`config.mk`:
```
export PLATFORM = ihp-sg13g2
export DESIGN_NAME = pio_loader
export DESIGN_NICKNAME = d
export VERILOG_FILES = /design/src/rtl/pio_pkg.sv /design/src/rtl/pio_mask_scan.sv /design/src/rtl/pio_loader.sv
export SDC_FILE = /design/constraint.sdc
export NUM_CORES = 1
export LEC_CHECK = 0
export ABC_AREA = 1
export ABC_CLOCK_PERIOD_IN_PS = 2800
export BUFFER_PORTS_ARGS = -buffer_cell sg13g2_buf_2
export CAP_MARGIN = 10
export CORE_MARGIN = 18
export CORE_UTILIZATION = 53
export DETAILED_ROUTE_END_ITERATION = 16
export GPL_ROUTABILITY_DRIVEN = 0
export PLACE_DENSITY = 0.89
export SYNTH_ARGS = -nofsm -noshare
export SYNTH_HDL_FRONTEND = slang
export SYNTH_HIERARCHICAL = 1
export SYNTH_SLANG_ARGS = --single-unit
```
`constraint.sdc`:
```
create_clock -name clk -period 2.8 [get_ports clk]
set_input_delay 0.56 -clock clk [delete_from_list [all_inputs] [get_ports clk]]
set_output_delay 0.56 -clock clk [all_outputs]
set_load 0.01 [all_outputs]
```
`src/rtl/pio_pkg.sv`:
```
// Shared definitions for the PIO loader: command action codes, controller
// states and the internal command-pipeline tag.
package pio_pkg;

   localparam logic [3:0] ACT_NOP        = 4'd0;
   localparam logic [3:0] ACT_LOAD_INSTR = 4'd1;
   localparam logic [3:0] ACT_EXEC       = 4'd9;

   typedef enum logic [2:0] {
      ST_IDLE = 3'd0,
      ST_LOAD = 3'd1,
      ST_CONF = 3'd2,
      ST_RUN  = 3'd3,
      ST_EXEC = 3'd4
   } pio_state_e;

   // Kind of command whose ROM read was issued last cycle.
   typedef enum logic [1:0] {
      CMD_NONE = 2'd0,
      CMD_LOAD = 2'd1,
      CMD_CONF = 2'd2
   } cmd_kind_e;

   function automatic logic [31:0] widen_instr(input logic [15:0] instr);
      return {16'h0000, instr};
   endfunction

endpackage

```
`src/rtl/pio_mask_scan.sv`:
```
// Holds a state-machine mask and presents its lowest set bit; advance clears
// that bit so the next one surfaces.
module pio_mask_scan #(
   parameter int unsigned WIDTH = 4
) (
   input  logic             clk,
   input  logic             n_reset,
   input  logic             load,
   input  logic [WIDTH-1:0] mask_in,
   input  logic             advance,
   output logic [1:0]       bit_idx,
   output logic             valid,
   output logic             last
);

   logic [WIDTH-1:0] mask_q;
   logic [WIDTH-1:0] low_bit;
   logic [WIDTH-1:0] rest;

   always_comb begin
      // Two's-complement trick isolates the lowest set bit.
      low_bit = mask_q & (~mask_q + WIDTH'(1));
      rest    = mask_q & ~low_bit;
      valid   = |mask_q;
      last    = valid && (rest == '0);
      bit_idx = '0;
      for (int unsigned i = WIDTH; i > 0; i--) begin
         if (mask_q[i-1]) bit_idx = 2'(i - 1);
      end
   end

   always_ff @(posedge clk or negedge n_reset) begin
      if (!n_reset)     mask_q <= '0;
      else if (load)    mask_q <= mask_in;
      else if (advance) mask_q <= rest;
   end

endmodule

```
`src/rtl/pio_loader.sv`:
```
// Boots a PIO block: streams the program ROM, then per-state-machine config
// ROM entries, then injects instructions on request while running.
module pio_loader
   import pio_pkg::*;
#(
   parameter int unsigned PROG_LEN = 32,
   parameter int unsigned CONF_LEN = 3,
   parameter int unsigned NUM_SM   = 4
) (
   input  logic              clk,
   input  logic              n_reset,
   input  logic              start,
   output logic [4:0]        prog_addr,
   input  logic [15:0]       prog_data,
   output logic [4:0]        conf_addr,
   input  logic [35:0]       conf_data,
   input  logic              exec_req,
   input  logic [15:0]       exec_instr,
   input  logic [NUM_SM-1:0] exec_mask,
   output logic              exec_ack,
   output logic [3:0]        action,
   output logic [31:0]       din,
   output logic [4:0]        index,
   output logic [1:0]        mindex,
   output logic              busy,
   output logic              ready
);

   localparam int unsigned CONF_TOTAL = NUM_SM * CONF_LEN;
   localparam logic [7:0]  PROG_END   = 8'(PROG_LEN);
   localparam logic [7:0]  CONF_END   = 8'(CONF_TOTAL);
   localparam logic [4:0]  CONF_LAST  = 5'(CONF_LEN - 1);

   pio_state_e state_q, state_d;
   logic [7:0] cnt_q, cnt_d;
   logic [4:0] c_q, c_d;
   logic [1:0] m_q, m_d;
   cmd_kind_e  kind_q, kind_d;
   logic [4:0] cidx_q, cidx_d;
   logic [1:0] cm_q, cm_d;
   logic [15:0] instr_q, instr_d;
   logic       phase_q, phase_d;
   logic       scan_load, scan_adv;
   logic [1:0] scan_idx;
   logic       scan_valid, scan_last;

   pio_mask_scan #(.WIDTH(NUM_SM)) u_scan (
      .clk     (clk),
      .n_reset (n_reset),
      .load    (scan_load),
      .mask_in (exec_mask),
      .advance (scan_adv),
      .bit_idx (scan_idx),
      .valid   (scan_valid),
      .last    (scan_last)
   );

   always_ff @(posedge clk or negedge n_reset) begin
      if (!n_reset) begin
         state_q <= ST_IDLE;
         cnt_q   <= '0;
         c_q     <= '0;
         m_q     <= '0;
         kind_q  <= CMD_NONE;
         cidx_q  <= '0;
         cm_q    <= '0;
         instr_q <= '0;
         phase_q <= 1'b0;
      end else begin
         state_q <= state_d;
         cnt_q   <= cnt_d;
         c_q     <= c_d;
         m_q     <= m_d;
         kind_q  <= kind_d;
         cidx_q  <= cidx_d;
         cm_q    <= cm_d;
         instr_q <= instr_d;
         phase_q <= phase_d;
      end
   end

   // cnt runs one past the last ROM read in LOAD and two past it in CONF, so
   // the trailing command (and the CONF NOP) get their own cycle.
   always_comb begin
      state_d   = state_q;
      cnt_d     = cnt_q;
      c_d       = c_q;
      m_d       = m_q;
      kind_d    = CMD_NONE;
      cidx_d    = '0;
      cm_d      = '0;
      instr_d   = instr_q;
      phase_d   = phase_q;
      scan_load = 1'b0;
      scan_adv  = 1'b0;
      exec_ack  = 1'b0;
      case (state_q)
         ST_IDLE: begin
            state_d = ST_LOAD;
            cnt_d   = '0;
         end
         ST_LOAD: begin
            if (cnt_q < PROG_END) begin
               kind_d = CMD_LOAD;
               cidx_d = cnt_q[4:0];
               cnt_d  = cnt_q + 8'd1;
            end else begin
               state_d = ST_CONF;
               cnt_d   = '0;
               c_d     = '0;
               m_d     = '0;
            end
         end
         ST_CONF: begin
            if (cnt_q < CONF_END) begin
               kind_d = CMD_CONF;
               cm_d   = m_q;
               cnt_d  = cnt_q + 8'd1;
               if (c_q == CONF_LAST) begin
                  c_d = '0;
                  m_d = m_q + 2'd1;
               end else begin
                  c_d = c_q + 5'd1;
               end
            end else if (cnt_q == CONF_END) begin
               cnt_d = cnt_q + 8'd1;
            end else begin
               state_d = ST_RUN;
               cnt_d   = '0;
            end
         end
         ST_RUN: begin
            if (start) begin
               state_d = ST_LOAD;
               cnt_d   = '0;
            end else if (exec_req) begin
               exec_ack = 1'b1;
               if (|exec_mask) begin
                  instr_d   = exec_instr;
                  scan_load = 1'b1;
                  phase_d   = 1'b0;
                  state_d   = ST_EXEC;
               end
            end
         end
         ST_EXEC: begin
            if (!phase_q) begin
               phase_d = 1'b1;
            end else begin
               phase_d  = 1'b0;
               scan_adv = 1'b1;
               if (scan_last || !scan_valid) state_d = ST_RUN;
            end
         end
         default: state_d = ST_IDLE;
      endcase
   end

   always_comb begin
      action = ACT_NOP;
      din    = '0;
      index  = '0;
      mindex = '0;
      case (kind_q)
         CMD_LOAD: begin
            action = ACT_LOAD_INSTR;
            din    = widen_instr(prog_data);
            index  = cidx_q;
         end
         CMD_CONF: begin
            action = conf_data[35:32];
            din    = conf_data[31:0];
            mindex = cm_q;
         end
         default: ;
      endcase
      if (state_q == ST_EXEC && !phase_q) begin
         action = ACT_EXEC;
         din    = widen_instr(instr_q);
         mindex = scan_idx;
      end
   end

   assign prog_addr = (state_q == ST_LOAD && cnt_q < PROG_END) ? cnt_q[4:0] : '0;
   assign conf_addr = (state_q == ST_CONF && cnt_q < CONF_END) ? c_q : '0;
   assign busy      = (state_q == ST_LOAD) || (state_q == ST_CONF);
   assign ready     = (state_q == ST_RUN)  || (state_q == ST_EXEC);

endmodule
```
-- Word level (Yosys, flattened, before mapping)
Cells that the tools add are included.
- register bits after elaboration: 48
- input port bits: 76
- logic and storage cells: 123
- add/subtract/negate cells: 4
- $lt $le $gt $ge: 2
- equal/unequal tests: 21
- muxes and demuxes: 58
- bitwise logic cells: 5
- reductions and logical operators: 23
- operators by type and width (kind ; count):
    $pmux 32 s2 ; 1
    $mux 5 ; 8
    $mux 32 ; 1
    $mux 8 ; 4
    $pmux 8 s4 ; 1
    $mux 2 ; 12
    $mux 3 ; 8
    $ne 2x2->1 const B ; 11
    $pmux 3 s5 ; 1
    $mux 1 ; 14
    $mux 4 ; 3
    $reduce_and 4->1 ; 3
    $pmux 5 s2 ; 1
    $add 8x1->8 const B ; 1
    $and 4x4->4 ; 2
    $eq 8x4->1 const B ; 1
    $lt 8x4->1 const B ; 1
    $lt 8x6->1 const B ; 1
    $not 4->4 ; 2
    $pmux 2 s2 ; 2
    $pmux 4 s2 ; 1
    $reduce_or 4->1 ; 2
    $reduce_and 7->1 ; 1
    $eq 3x2->1 const B ; 2
    20 further kinds ; 29

-- Logic depth before layout (Yosys ltp)
Gate-level depths: netlist of the first run.
- depth after elaboration: 11
- mapped depth: 11
- gate-level depth less buffers: 11

-- Hierarchy
The synthesis of the first run kept the hierarchy.
- by module, submodules not included (module ; times used ; cells an instance ; area each (um^2)):
    pio_loader ; 1 ; 290 ; 4386.5
    pio_mask_scan ; 1 ; 33 ; 435.3

-- Least setup slack after synthesis of the first run
No wires, ideal clock.
- path kind: register to output
- start point: reg state_q[0]
- end point: out mindex[0]
- data arrival time: 883 ps
- required time: 2240 ps
- setup slack: 1357 ps
- cell stages (with the launch flop): 8
- path buffers: 2
- cell sequence: dfrbpq_1 > nor2_1 > nand2_1 > nor2_1 > inv_1 > buf_2 > buf_4 > o21ai_1
- word-level cells in the longest chain between the ends: 3
- ends and longest elaborated chain (what ; line ; RTL):
    start: declaration ; pio_loader.sv:34 ; pio_state_e state_q, state_d;
    start signal: assignment ; pio_loader.sv:70 ; state_q <= state_d;
    $eq 3x3->1 ; pio_loader.sv:177 ; if (state_q == ST_EXEC && !phase_q) begin
    $logic_and 1x1->1 ; pio_loader.sv:177 ;
    $mux 2 ; pio_loader.sv:177 ;
    end: declaration ; pio_loader.sv:24 ; output logic [1:0] mindex,
Every way passes these cells.

-- Worst setup path after layout of the first run
- start point: reg state_q[0]
- end point: out din[0]
- word-level cells in the longest chain between the ends: 3
- ends and longest elaborated chain (what ; line ; RTL):
    $eq 3x3->1 ; pio_loader.sv:177 ;
    $logic_and 1x1->1 ; pio_loader.sv:177 ;
    $mux 32 ; pio_loader.sv:177 ;
    end: declaration ; pio_loader.sv:22 ; output logic [31:0] din,
Every way passes these cells.

==> results of run 1 <==
## kinds of logic after synthesis
logic type / share of synthesized area
buffers and inverters: 0.0666
AO/OA/AOI/OAI: 0.128
AND/OR/NAND/NOR: 0.275
flip-flops: 0.467
XOR/XNOR: 0.00301
multiplexers: 0.0602
## sequential cells by signal, indices dropped and copies added, names as in the netlist
| register | flops |
|---|---|
| kind_q | 2 |
| u_scan/mask_q | 4 |
| state_q | 3 |
| phase_q | 1 |
| cnt_q | 6 |
| cm_q | 2 |
| instr_q | 16 |
| cidx_q | 5 |
| m_q | 2 |
| c_q | 5 |
## stage by stage
step           total power, W  cell area (um2)  setup WS, ns   util
3_3_place_gp          0.00104             6040         0.973  0.701
3_5_place_dp          0.00104             6040         0.866  0.701
2_1_floorplan        0.000980             4820          1.36      -
5_1_grt               0.00134             6180         0.417  0.717
4_1_cts               0.00130             6180         0.603  0.717
6_report              0.00129             6180         0.585  0.717
## power breakdown
group	total, W	internal, W	switching [W]
combinational	0.000120	0.0000583	0.0000613
sequential	0.000914	0.000906	0.00000838
clock	0.000259	0.000120	0.000139
total	0.00129	0.00108	0.000208
## synth_stat cells, types with 2 or more instances
| library cell | n | area share |
|---|---|---|
| sg13g2_and3_1 | 18 | 0.047 |
| sg13g2_a22oi_1 | 23 | 0.052 |
| sg13g2_buf_4 | 4 | 0.012 |
| sg13g2_nor2b_2 | 2 | 0.0053 |
| sg13g2_nand3_1 | 13 | 0.024 |
| sg13g2_nor2b_1 | 13 | 0.024 |
| sg13g2_nand2b_1 | 5 | 0.0094 |
| sg13g2_mux2_1 | 16 | 0.060 |
| sg13g2_o21ai_1 | 10 | 0.019 |
| sg13g2_dfrbpq_1 | 46 | 0.47 |
| sg13g2_buf_1 | 6 | 0.0090 |
| sg13g2_nand2_2 | 3 | 0.0068 |
| sg13g2_a21o_1 | 2 | 0.0053 |
| sg13g2_buf_2 | 3 | 0.0056 |
| sg13g2_a21oi_1 | 26 | 0.049 |
| sg13g2_inv_1 | 29 | 0.033 |
| sg13g2_nor2_1 | 52 | 0.078 |
| sg13g2_nand4_1 | 3 | 0.0068 |
| sg13g2_nand2_1 | 40 | 0.060 |
## routing by layer
metal   GRT usage  vias up
Metal3      0.152       54
Metal1          -     1430
Metal4          0        3
Metal2      0.221     1222
Metal5          0        -
## layout by cell type (no fill, tap or decap)
cell type and instances:
sg13g2_nand2_2 3, sg13g2_nand2_1 40, sg13g2_nor3_1 1, sg13g2_nand2b_1 5
sg13g2_nand3_1 13, sg13g2_and3_1 18, sg13g2_buf_4 9, sg13g2_inv_4 1
sg13g2_a21oi_2 1, sg13g2_or2_1 1, sg13g2_a21oi_1 26, sg13g2_nor3_2 1
sg13g2_a21o_1 2, sg13g2_mux2_1 16, sg13g2_dfrbpq_1 46, sg13g2_nand4_1 3
sg13g2_xnor2_1 1, sg13g2_buf_1 25, sg13g2_a22oi_1 23, sg13g2_o21ai_1 10
sg13g2_nor2b_2 2, sg13g2_nor2b_1 13, sg13g2_inv_1 31, sg13g2_nor2_1 52
sg13g2_nor2_2 1, sg13g2_nand3b_1 1, sg13g2_buf_2 131
## final cells by class
class	count	area share
clock buffers	9	0.0211
clock inverters	2	0.00176
inverters	30	0.0273
multi-input cells	233	0.364
flip-flops and latches	46	0.365
repair buffers	156	0.222
## worst max-delay path by stage
| stage | to | slack (ns) | from | cells past startpoint |
|---|---|---|---|---|
| global placement | din[1] | 0.97 | state_q[0] | 10 |
| floorplan | mindex[0] | 1.36 | state_q[0] | 7 |
| finish | din[0] | 0.59 | state_q[0] | 10 |
| CTS | din[7] | 0.60 | state_q[0] | 10 |
| global route | din[2] | 0.42 | state_q[0] | 10 |
| detailed placement | din[7] | 0.87 | state_q[0] | 10 |
## critical path: stages, from the launching register on
cell and delay (ns):
sg13g2_dfrbpq_1 0.24, sg13g2_nor2_1 0.12, sg13g2_nand2_1 0.18, sg13g2_nor2_1 0.11
sg13g2_inv_1 0.13, sg13g2_buf_1 0.15, sg13g2_buf_1 0.13, sg13g2_buf_1 0.14
sg13g2_nor2_1 0.08, sg13g2_a21oi_1 0.05, sg13g2_buf_2 0.10
==> summary by stage, run 1 <==
Drt
Wire segments on Metal4 add up to between 200 and 250 um in the final route. The count of nets left with antenna violations after detail routing is 0. The Metal2 routed wirelength after detailed routing is roughly 5800 um.

The detailed-route wire length is 11,700 um. The DRC violation total after the first TritonRoute iteration is about 180. The highest metal layer carrying signal wires in the routed design is Metal5. Dividing the detail-routed wire length by the instance count gives 24.5 um.

After detailed routing, the number of vias per cell comes to approximately 5.7. Wire segments on Metal3 add up to 5660 um in the final route. The via total after detailed routing is 2,709.

The DRC violations left is 0. For this run, the detailed router's first-pass iteration total came to 4.

Layout
Compared with the post-synthesis result, the final layout area differs by 28.2%. The total of fill cells in the finished design is 419. The final cell count without fillers is 476. The area occupied by multi-input gates is 2250 um2. The post-layout net count is between 500 and 600. Of the cells placed in the final design, the portion with a size suffix greater than 1 is 0.313.

The number of antenna diodes in the final layout is 0. The sequential cell area in the final layout is 2250 um2.

Power
For this design the static power due to leakage is 189 nW. VDD sags by at most ~1.6 mV. The power density of the placed cells is 209 nW/um2.

Synthesis
Synthesis handed over a netlist of about 320 instances. The synthesized area divided by synthesized cell count is 14.9 um2. Summing every instance area after synthesis gives just under 5000 um2. For this run, the number of Yosys warnings is 4.

For this run, the register share of the synthesized area comes to 0.467. Counting every net in the synthesized netlist gives 399. The main flop type after synthesis is sg13g2_dfrbpq_1. The number of storage elements in the synthesis netlist is 46. After synthesis, the netlist uses 28 different library cells.

Worst setup path
STA puts the critical path data required time at between 2 and 2.5 ns. The critical path class is flop to primary output. The endpoint identified for the worst register-to-register timing path is instr_q[1]. STA classifies the critical path startpoint as a flop. STA classifies the critical path endpoint as a primary output. The depth of the worst register-to-register path is 6. The biggest fanout along the worst timing path is 8. In this run the register-to-register setup slack is 1.31 ns. The endpoint arrival time on the critical path is ~1.7 ns. The startpoint of the worst-slack reg-to-reg timing path is state_q[0].

Clock tree
The number of CTS-inserted buffers is 9. For the worst-skew pair, the clock arrives at the later sink with an insertion delay of between 0.2 and 0.25 ns. CTS saw between 40 and 50 sinks. The clock root buffer is sg13g2_buf_4.

Once the clock tree was built, the resizer swapped 0 gates to a different size. The hold-fix buffer count after cts is 0. The number of setup buffers added after CTS is 0.

TritonCTS built the clock tree. Counting along the longest clock path gives a buffer depth of 2. Clock-pin slew was measured on the worst setup and hold paths at ~0.05 ns. The clock tree synthesis step divided the H-tree into 3 levels.

GRT
The global-route usage over all layers is 0.0912. For this run the aggregate overflow at the end of global routing stands at 0. The first-pass GRT wire length is between 15,000 and 20,000 um.

The initial antenna violation count was 0. The via count of the first global-routing pass is approximately 2,600. Entering global routing, the biggest net connects 9 pins.

Timing
The final setup skew is between 0.003 and 0.004 ns. The smallest hold slack is approximately 0.30 ns. The final-report hold violation count is 0. The count of pins over their slew limit is 0. The worst max-slew margin expressed relative to the limit is 0.827. In the finished design, the share of the clock period the worst path needs comes to 0.791. The final setup TNS is 0 ns. The slew of the pin with the lowest slew margin is 0.433 ns. The shortest clock period the worst path allows after layout is 2.21 ns.

The max-fanout violation count is 0. Setup repair after global routing left no endpoint under its margin. Based on the critical path, the design can be clocked at up to 451 MHz.

The total of endpoints with negative setup slack in the final report is 0.

Die
The horizontal die dimension is 131 um. The floorplan die area is 17,300 um2. The count of inserted tapcells is 0. The standard-cell row count is 24. The die is 131 um tall.

The starting density of the core is 0.559. The number of top-level design ports is about 130. The total core area is 8620 um2.

Min path
The type of the most critical hold path is flop to flop. Along the worst hold path, the cell count comes to 2. The destination of the worst hold path is cm_q[1].

The hold path startpoint is m_q[1].

Run status
The run finished with clean final reports.

Placement
The detailed-placement wirelength estimate is 9870 um. The number of buffer cells added on primary ports is 131. Once placement completed, the tool counted placed cells totaling 465.

Job
The max-capacitance violation count is 0.
(Power assumes the default switching activity.)
==> inputs of run 2 (changes only) <==
--- a/config.mk
+++ b/config.mk
@@ -5,15 +5,15 @@
 export SDC_FILE = /design/constraint.sdc
 export NUM_CORES = 1
 export LEC_CHECK = 0
-export ABC_AREA = 1
-export ABC_CLOCK_PERIOD_IN_PS = 2800
+export ABC_AREA = 0
+export ABC_CLOCK_PERIOD_IN_PS = 2100
 export BUFFER_PORTS_ARGS = -buffer_cell sg13g2_buf_2
 export CAP_MARGIN = 10
 export CORE_MARGIN = 18
-export CORE_UTILIZATION = 53
+export CORE_UTILIZATION = 49
 export DETAILED_ROUTE_END_ITERATION = 16
 export GPL_ROUTABILITY_DRIVEN = 0
-export PLACE_DENSITY = 0.89
+export PLACE_DENSITY = 0.83
 export SYNTH_ARGS = -nofsm -noshare
 export SYNTH_HDL_FRONTEND = slang
 export SYNTH_HIERARCHICAL = 1
==> constraint.sdc (replaced) <==
create_clock -name clk -period 2.1 [get_ports clk]
set_input_delay 0.42 -clock clk [delete_from_list [all_inputs] [get_ports clk]]
set_output_delay 0.42 -clock clk [all_outputs]
set_load 0.01 [all_outputs]
==> summary by stage, run 2 <==
Run status
The flow ran to the end, and the final reports show no timing, DRC or antenna violations.

Clock tree
The clock-pin transition on the worst setup and hold timing paths is 0.05 ns (about the same). The quantity of gates resized following cts was 0 (unchanged). The number of CTS-inserted buffers is 9 (unchanged). The CTS sink count is 46 (unchanged).

The CTS tree is built. The hold-fix buffer count after cts is 0 (unchanged). The tree is rooted in a sg13g2_buf_4. The clock latency at the later pin of the worst-skew pair is 0.22 ns (about the same).

The H-tree depth reported by CTS is 3 (unchanged). The buffer depth of the longest clock path is 2 (unchanged). The number of setup buffers added after CTS is 0 (unchanged).

Synthesis
sg13g2_dfrbpq_1 is the most common cell in the netlist. The share of synthesized area occupied by flip-flops and latches is 0.474 (+0.00622). The synthesized area divided by synthesized cell count came to 15.9 um2 (+6.6%).

The yosys synthesis warning count was 4 (unchanged). The number of nets produced by synthesis is 375 (-6.0%). The number of distinct library cells after synthesis was 31 (+11%). The synthesized area was 4760 um2 (-1.3%). The number of storage elements in the synthesis netlist is 46 (unchanged). The proportion of netlist area held by the largest area contributor came to 0.474 (+0.00622). Summed over all instances, the cell type with the most area after synthesis is sg13g2_dfrbpq_1. The post-synthesis cell count came to 299 (-7.4%). Sorting the synthesized cells by area gives the leading types as sg13g2_dfrbpq_1 (47%), sg13g2_mux2_1 (8.0%), sg13g2_and2_1 (7.1%). Counting instances in the post-synthesis netlist gives the leading cell types as sg13g2_dfrbpq_1 (46), sg13g2_and2_1 (37), sg13g2_o21ai_1 (36). The main flop type after synthesis is sg13g2_dfrbpq_1.

Drt
The via total after detailed routing is 2,634 (-2.8%). The detailed-route wire length is 12,000 um (+2.6%). The iteration count of the initial detailed-routing pass is 5 (+1). The ratio of routed vias to standard cells is 5.85 (+2.8%). The DRC violations left was 0 (unchanged). The DRC violation total after the first TritonRoute iteration was 186 (+2.8%). The count of nets left with antenna violations after detail routing is 0 (unchanged). The Metal2 routed wirelength after detailed routing is 5920 um (+2.8%).

The post-detailed-route wirelength per cell came to 26.6 um (+8.5%). The Metal3 layer wire length in the routed design is 5800 um (+2.5%). The routed wire length on Metal4 is 233 um (+3.6%).

GRT
The global route total overflow is 0 (unchanged). The via count of the first global-routing pass is 2,604 (-0.84%). The largest net degree at the start of global routing was 9 (unchanged).

The initial antenna violation count is 0 (unchanged). The global-route usage over all layers is 0.0883 (-0.00295). The first-pass GRT wire length came to 17,900 um (+0.90%).

Worst setup path
The startpoint of the worst-slack reg-to-reg timing path is state_q[0]. The critical path is of the flop to primary output type. The endpoint identified for the worst register-to-register timing path is instr_q[12]. The slack of the worst reg-to-reg path is 0.43 ns (-0.88 ns). The worst path required time is 1.68 ns (-0.56 ns). STA classifies the critical path startpoint as a flop. In this run the worst setup path terminates at din[15]. The depth of the worst register-to-register path is 6 (unchanged). The beginning of the critical path is state_q[2]. The biggest fanout along the worst timing path is 8 (unchanged). The endpoint type of the worst setup path is a primary output. The endpoint arrival time on the critical path is 1.49 ns (-0.16 ns).

Layout
The count of antenna diodes in the layout is 0 (unchanged). The post-layout net count came to 526 (-4.7%). The final cell count without fillers is 450 (-5.5%). The total of fill cells in the finished design is 476 (+14%). The flip-flop count of the largest register, all copies and words added is 16 (unchanged). Counting flops per register, the top entry is instr_q. The area added between synthesis and finish is 29.1%. The largest registers in the layout are instr_q: 16 flops, cnt_q: 6 flops.

The leading cell type in the layout, fill and taps excluded is sg13g2_buf_2. Leaving out fill and tap cells, the most frequent cells in the layout are sg13g2_buf_2 (134), sg13g2_dfrbpq_1 (46), sg13g2_and2_1 (37), sg13g2_o21ai_1 (36), sg13g2_nand2_1 (33). The finished layout cell area came to 6140 um2 (-0.62%). The ratio of cells with drive above 1 in the final layout is 0.331 (+0.0181).

Die
The count of inserted tapcells was 0 (unchanged). The starting density of the core came to 0.514 (-0.0450). The number of top-level design ports is 132 (unchanged). The total core area was 9250 um2 (+7.3%).

The horizontal die dimension was 135 um (+2.4%). The die height came to 135 um (+2.4%). The floorplan die area came to 18,100 um2 (+4.9%). The standard-cell row count is 25 (+4.2%).

Placement
The number of placed cells counting well taps came to 439 (-5.6%). The number of buffer cells added on primary ports came to 131 (unchanged). The post-placement cell area is 6000 um2 (-0.63%).

The detailed-placement wirelength estimate is 10,200 um (+3.5%). The worst slack at placement is 0.428 ns (-0.438 ns).

Timing
The max-fanout violation count was 0 (unchanged). Setup repair after global routing left no endpoint under its margin. The slew of the pin with the lowest slew margin came to 0.424 ns (-0.00925 ns). The shortest clock period the worst path allows after layout is 1.91 ns. The part of the cycle the worst path needs is 0.910. The count of pins over their slew limit is 0 (unchanged). The final setup TNS is 0 ns (unchanged). The worst max-slew margin expressed relative to the limit is 0.831 (+0.00369). The total of endpoints with negative setup slack in the final report is 0 (unchanged). The setup slack of the critical path after layout was 0.189 ns (-0.397 ns). The top achievable clock speed is 523 MHz.

The smallest hold slack is 0.309 ns (+0.00751 ns). The final setup skew is 0.00484 ns (+0.00110 ns). The final-report hold violation count is 0 (unchanged).

Power
The portion of total power attributed to sequential cells was 0.715 (+0.008). The worst vdd rail ir drop is 3.38 mV (+110%). The proportion of power drawn by the clock network is 0.203 (+0.003).

The total net switching power is 0.000260 W (+25%). The leakage power total is 228 nW (+21%). The total internal power is 0.00144 W (+32%). The combinational power share was 0.082 (-0.011). The fraction of power spent switching nets is 0.154 (-0.00759). The power density of the placed cells is 276 nW/um2 (+32%).

Job
The max-capacitance violation count came to 0 (unchanged).

Min path
The min-delay analysis places its worst path in the category flop to flop.
==> run 2: worst min-delay path by stage <==
stage	start	to	slack, ns	cells after the start
CTS	m_q[0]	cm_q[0]	0.31	1
global placement	m_q[1]	cm_q[1]	0.29	1
floorplan	m_q[1]	cm_q[1]	0.28	1
detailed placement	m_q[0]	cm_q[0]	0.30	1
finish	m_q[0]	cm_q[0]	0.31	1
global route	m_q[0]	cm_q[0]	0.33	1
==> run 2: layout make-up <==
cell class              instances  area, um2  area share
clock buffers                   9        131      0.0213
repair buffers                155       1370       0.223
multi-input cells             225       2310       0.376
flip-flops and latches         46       2250       0.367
inverters                      13       70.8      0.0115
clock inverters                 2       10.9     0.00177
==> run 2: cells by family after synthesis <==
family | after synthesis | synth area share
multiplexers | 21 | 0.0801
flip-flops | 46 | 0.474
XOR/XNOR | 4 | 0.0122
AO/OA/AOI/OAI | 71 | 0.149
AND/OR/NAND/NOR | 129 | 0.244
buffers and inverters | 28 | 0.0412
==> run 2: stage by stage <==
stage | power, W | utilization
floorplan | 0.00129 | -
global placement | 0.00136 | 0.649
detailed placement | 0.00137 | 0.649
CTS | 0.00170 | 0.664
global route | 0.00175 | 0.664
finish | 0.00170 | 0.664
==> run 2: power groups by stage <==
stage	Sequential (W)	Clock [W]	Combinational [W]
floorplan	0.00122	0	0.0000605
global placement	0.00123	0	0.000133
detailed placement	0.00123	0	0.000138
CTS	0.00121	0.000351	0.000139
global route	0.00121	0.000382	0.000152
finish	0.00121	0.000344	0.000138
==> run 2: layer usage <==
metal,share of wire,global-route usage
Metal5,0,0
Metal4,0.019,0
Metal3,0.48,0.144
Metal2,0.50,0.217
==> run 2: worst max-delay path, cell delays in order, from the launching register on <==
cell and delay [ns]:
sg13g2_dfrbpq_1 0.27, sg13g2_nand2b_1 0.15, sg13g2_nor3_2 0.20, sg13g2_buf_1 0.19
sg13g2_buf_1 0.19, sg13g2_nand2_1 0.09, sg13g2_o21ai_1 0.06, sg13g2_buf_2 0.12
==> inputs of run 3 (changes only) <==
--- a/config.mk
+++ b/config.mk
@@ -6,7 +6,7 @@
 export NUM_CORES = 1
 export LEC_CHECK = 0
 export ABC_AREA = 0
-export ABC_CLOCK_PERIOD_IN_PS = 2100
+export ABC_CLOCK_PERIOD_IN_PS = 1900
 export BUFFER_PORTS_ARGS = -buffer_cell sg13g2_buf_2
 export CAP_MARGIN = 10
 export CORE_MARGIN = 18
==> constraint.sdc (replaced) <==
create_clock -name clk -period 1.9 [get_ports clk]
set_input_delay 0.38 -clock clk [delete_from_list [all_inputs] [get_ports clk]]
set_output_delay 0.38 -clock clk [all_outputs]
set_load 0.01 [all_outputs]
==> summary by stage, run 3 (same netlist as run 2, synthesis figures left out) <==
Run status
The run finished with clean final reports.

Drt
The routed wire length on Metal4 is 264 um (+13%). The uppermost metal layer occupied by signal nets is Metal4. The ratio of routed vias to standard cells is 5.78 (-1.2%). The Metal2 routed wirelength after detailed routing is 5640 um (-4.8%).

The DRC violation total after the first TritonRoute iteration is 208 (+12%). The via total after detailed routing was 2,636 (+0.076%). The count of nets left with antenna violations after detail routing is 0 (unchanged). The Metal3 layer wire length in the routed design came to 5890 um (+1.5%). The detailed-route wire length was 11,800 um (-1.4%). The DRC violations left is 0 (unchanged). The post-detailed-route wirelength per cell is 25.9 um (-2.7%). The iteration count of the initial detailed-routing pass was 4 (-1).

Layout
The area growth from synthesis to layout is 30.0%. The finished layout cell area was 6190 um2 (+0.71%). instr_q holds more flip-flops than any other register. The utilization of the core after routing is 0.669 (+0.00470). The ratio of cells with drive above 1 in the final layout is 0.327 (-0.00436). The post-layout net count came to 532 (+1.1%). The flip-flop count of the largest register, all copies and words added was 16 (unchanged). In the final layout, the registers with the most flip-flops are instr_q: 16 flops, cnt_q: 6 flops.

The count of antenna diodes in the layout is 0 (unchanged). The leading cell type in the layout, fill and taps excluded is sg13g2_buf_2. In the layout the commonest cells are sg13g2_buf_2 (133), sg13g2_dfrbpq_1 (46), sg13g2_and2_1 (37), sg13g2_o21ai_1 (36), sg13g2_nand2_1 (33).

Clock tree
The clock latency at the later pin of the worst-skew pair was 0.23 ns (about the same). The H-tree depth reported by CTS is 3 (unchanged). The buffer depth of the longest clock path is 2 (unchanged).

The CTS sink count is 46 (unchanged). The clock-pin transition on the worst setup and hold timing paths is 0.05 ns (about the same). The clock root buffer is sg13g2_buf_4.

TritonCTS built the clock tree. The number of CTS-inserted buffers is 9 (unchanged).

GRT
The initial antenna violation count is 0 (unchanged). The global route total overflow was 0 (unchanged). The via count of the first global-routing pass is 2,663 (+2.3%). The first-pass GRT wire length is 17,700 um (-0.69%).

The largest net degree at the start of global routing came to 9 (unchanged). The global-route usage over all layers was 0.0879 (-0.000340).

Placement
The post-placement cell area is 6040 um2 (+0.57%). The number of buffer cells added on primary ports is 131 (unchanged). The detailed-placement wirelength estimate is 9970 um (-2.4%).

Die
The total core area came to 9250 um2 (unchanged). The floorplan die area is 18,100 um2 (unchanged). The number of top-level design ports is 132 (unchanged). The count of inserted tapcells was 0 (unchanged). The horizontal die dimension is 135 um (unchanged). The die height is 135 um (unchanged). The starting density of the core is 0.514 (unchanged).

The standard-cell row count came to 25 (unchanged).

Power
The total net switching power was 0.000288 W (+11%). The portion of total power attributed to sequential cells is 0.715 (about the same). The total internal power is 0.00159 W (+11%). The power density of the placed cells is 303 nW/um2 (+9.8%). The combinational power share is 0.081 (about the same). The proportion of power drawn by the clock network came to 0.204 (about the same). The worst vdd rail ir drop is 5.06 mV (+50%). The leakage power total is 231 nW (+1.5%). The fraction of power spent switching nets came to 0.154 (+0.000252).

Job
The max-capacitance violation count was 0 (unchanged).

Timing
The count of pins over their slew limit is 0 (unchanged). The worst max-slew margin expressed relative to the limit is 0.849 (+0.0178). The total of endpoints with negative setup slack in the final report came to 0 (unchanged).

Of the available clock period, the critical path in the final layout requires 0.941. Setup repair after global routing left no endpoint under its margin. The top achievable clock speed is approximately 560 MHz.

The slew of the pin with the lowest slew margin is 0.379 ns (-0.0445 ns). The final-report hold violation count came to 0 (unchanged). The shortest clock period the worst path allows after layout is between 1.5 and 2 ns.

The final setup skew is 0.00699 ns (+0.00214 ns). The final setup TNS is 0 ns (unchanged). The max-fanout violation count is 0 (unchanged).

Worst setup path
The element type at the critical path start is a flop. The biggest fanout along the worst timing path is 8 (unchanged). The worst path required time was 1.52 ns (-0.16 ns). The cell that appears most often on the critical path is sg13g2_buf_2. The endpoint arrival time on the critical path was 1.41 ns (-0.08 ns).

The signal on the critical path passes through nand2b_1 -> nor3_2 -> buf_2 -> buf_1 -> o21ai_1 -> buf_2. The worst setup path is of the flop to primary output kind. The highest cell delay on the worst timing path came to 0.26 ns (about the same).

Among all stages on the critical path, the largest delay is contributed by sg13g2_dfrbpq_1. The endpoint type of the worst setup path is a primary output.

Min path
The type of the most critical hold path is flop to flop.
run 3: changes by cell type in the layout (fill, tap and decap cells not counted), sizes merged:
cell / before / now
buf: 164 / 170
run 3: final cells by class:
class / instances / area (um2)
clock buffers: 9 / 131
clock inverters: 2 / 10.9
fillers: 449 / 3070
inverters: 13 / 72.6
multi-input cells: 225 / 2310
flip-flops and latches: 46 / 2250
repair buffers: 161 / 1410
run 3: power by group through the flow:
| stage | Combinational (W) | Clock, W | Sequential, W |
|---|---|---|---|
| after floorplan | 0.0000668 | 0 | 0.00135 |
| after global placement | 0.000148 | 0 | 0.00136 |
| after detailed placement | 0.000151 | 0 | 0.00136 |
| after CTS | 0.000152 | 0.000392 | 0.00134 |
| after global routing | 0.000170 | 0.000427 | 0.00134 |
| final | 0.000152 | 0.000382 | 0.00134 |
run 3: timing repair:
item	in CTS	in global routing
endpoints found under the setup margin	0	6
setup buffers	0	1
hold buffers	0	0
resized for setup	0	1
run 3: path summary, 6_finish.rpt:
kind                             from          end  slack, ns  cells past startpoint
setup / recovery           state_q[2]       din[5]       0.11                      6
hold / removal                 m_q[1]      cm_q[1]       0.31                      1
setup reg to reg           state_q[0]  instr_q[11]       0.30                      6
hold reg to reg                m_q[1]      cm_q[1]       0.31                      1
max in group asynchronous     n_reset    cidx_q[3]       1.03                      3
min in group asynchronous     n_reset       m_q[0]       0.39                      1
run 3: worst max-delay path: cells and delay by family, from the launching register on:
kind	cells	cell delay [ns]
buf+inv	3	0.42
simple gates	2	0.40
flops	1	0.26
compound gates	1	0.10
run 3: per-layer routing:
metal / up-vias / track usage
Metal1: 1382 / -
Metal2: 1208 / 0.210
Metal3: 46 / 0.148
Metal4: 0 / 0
Metal5: - / 0
run 3: metrics by stage:
step,hold WS [ns],setup slack [ns],cells,total power (W)
2_1_floorplan,0.276,0.610,299,0.00142
3_3_place_gp,0.289,0.373,444,0.00150
3_5_place_dp,0.303,0.330,444,0.00151
4_1_cts,0.316,0.0868,455,0.00188
5_1_grt,0.320,0.00831,456,0.00194
6_report,0.314,0.111,456,0.00188
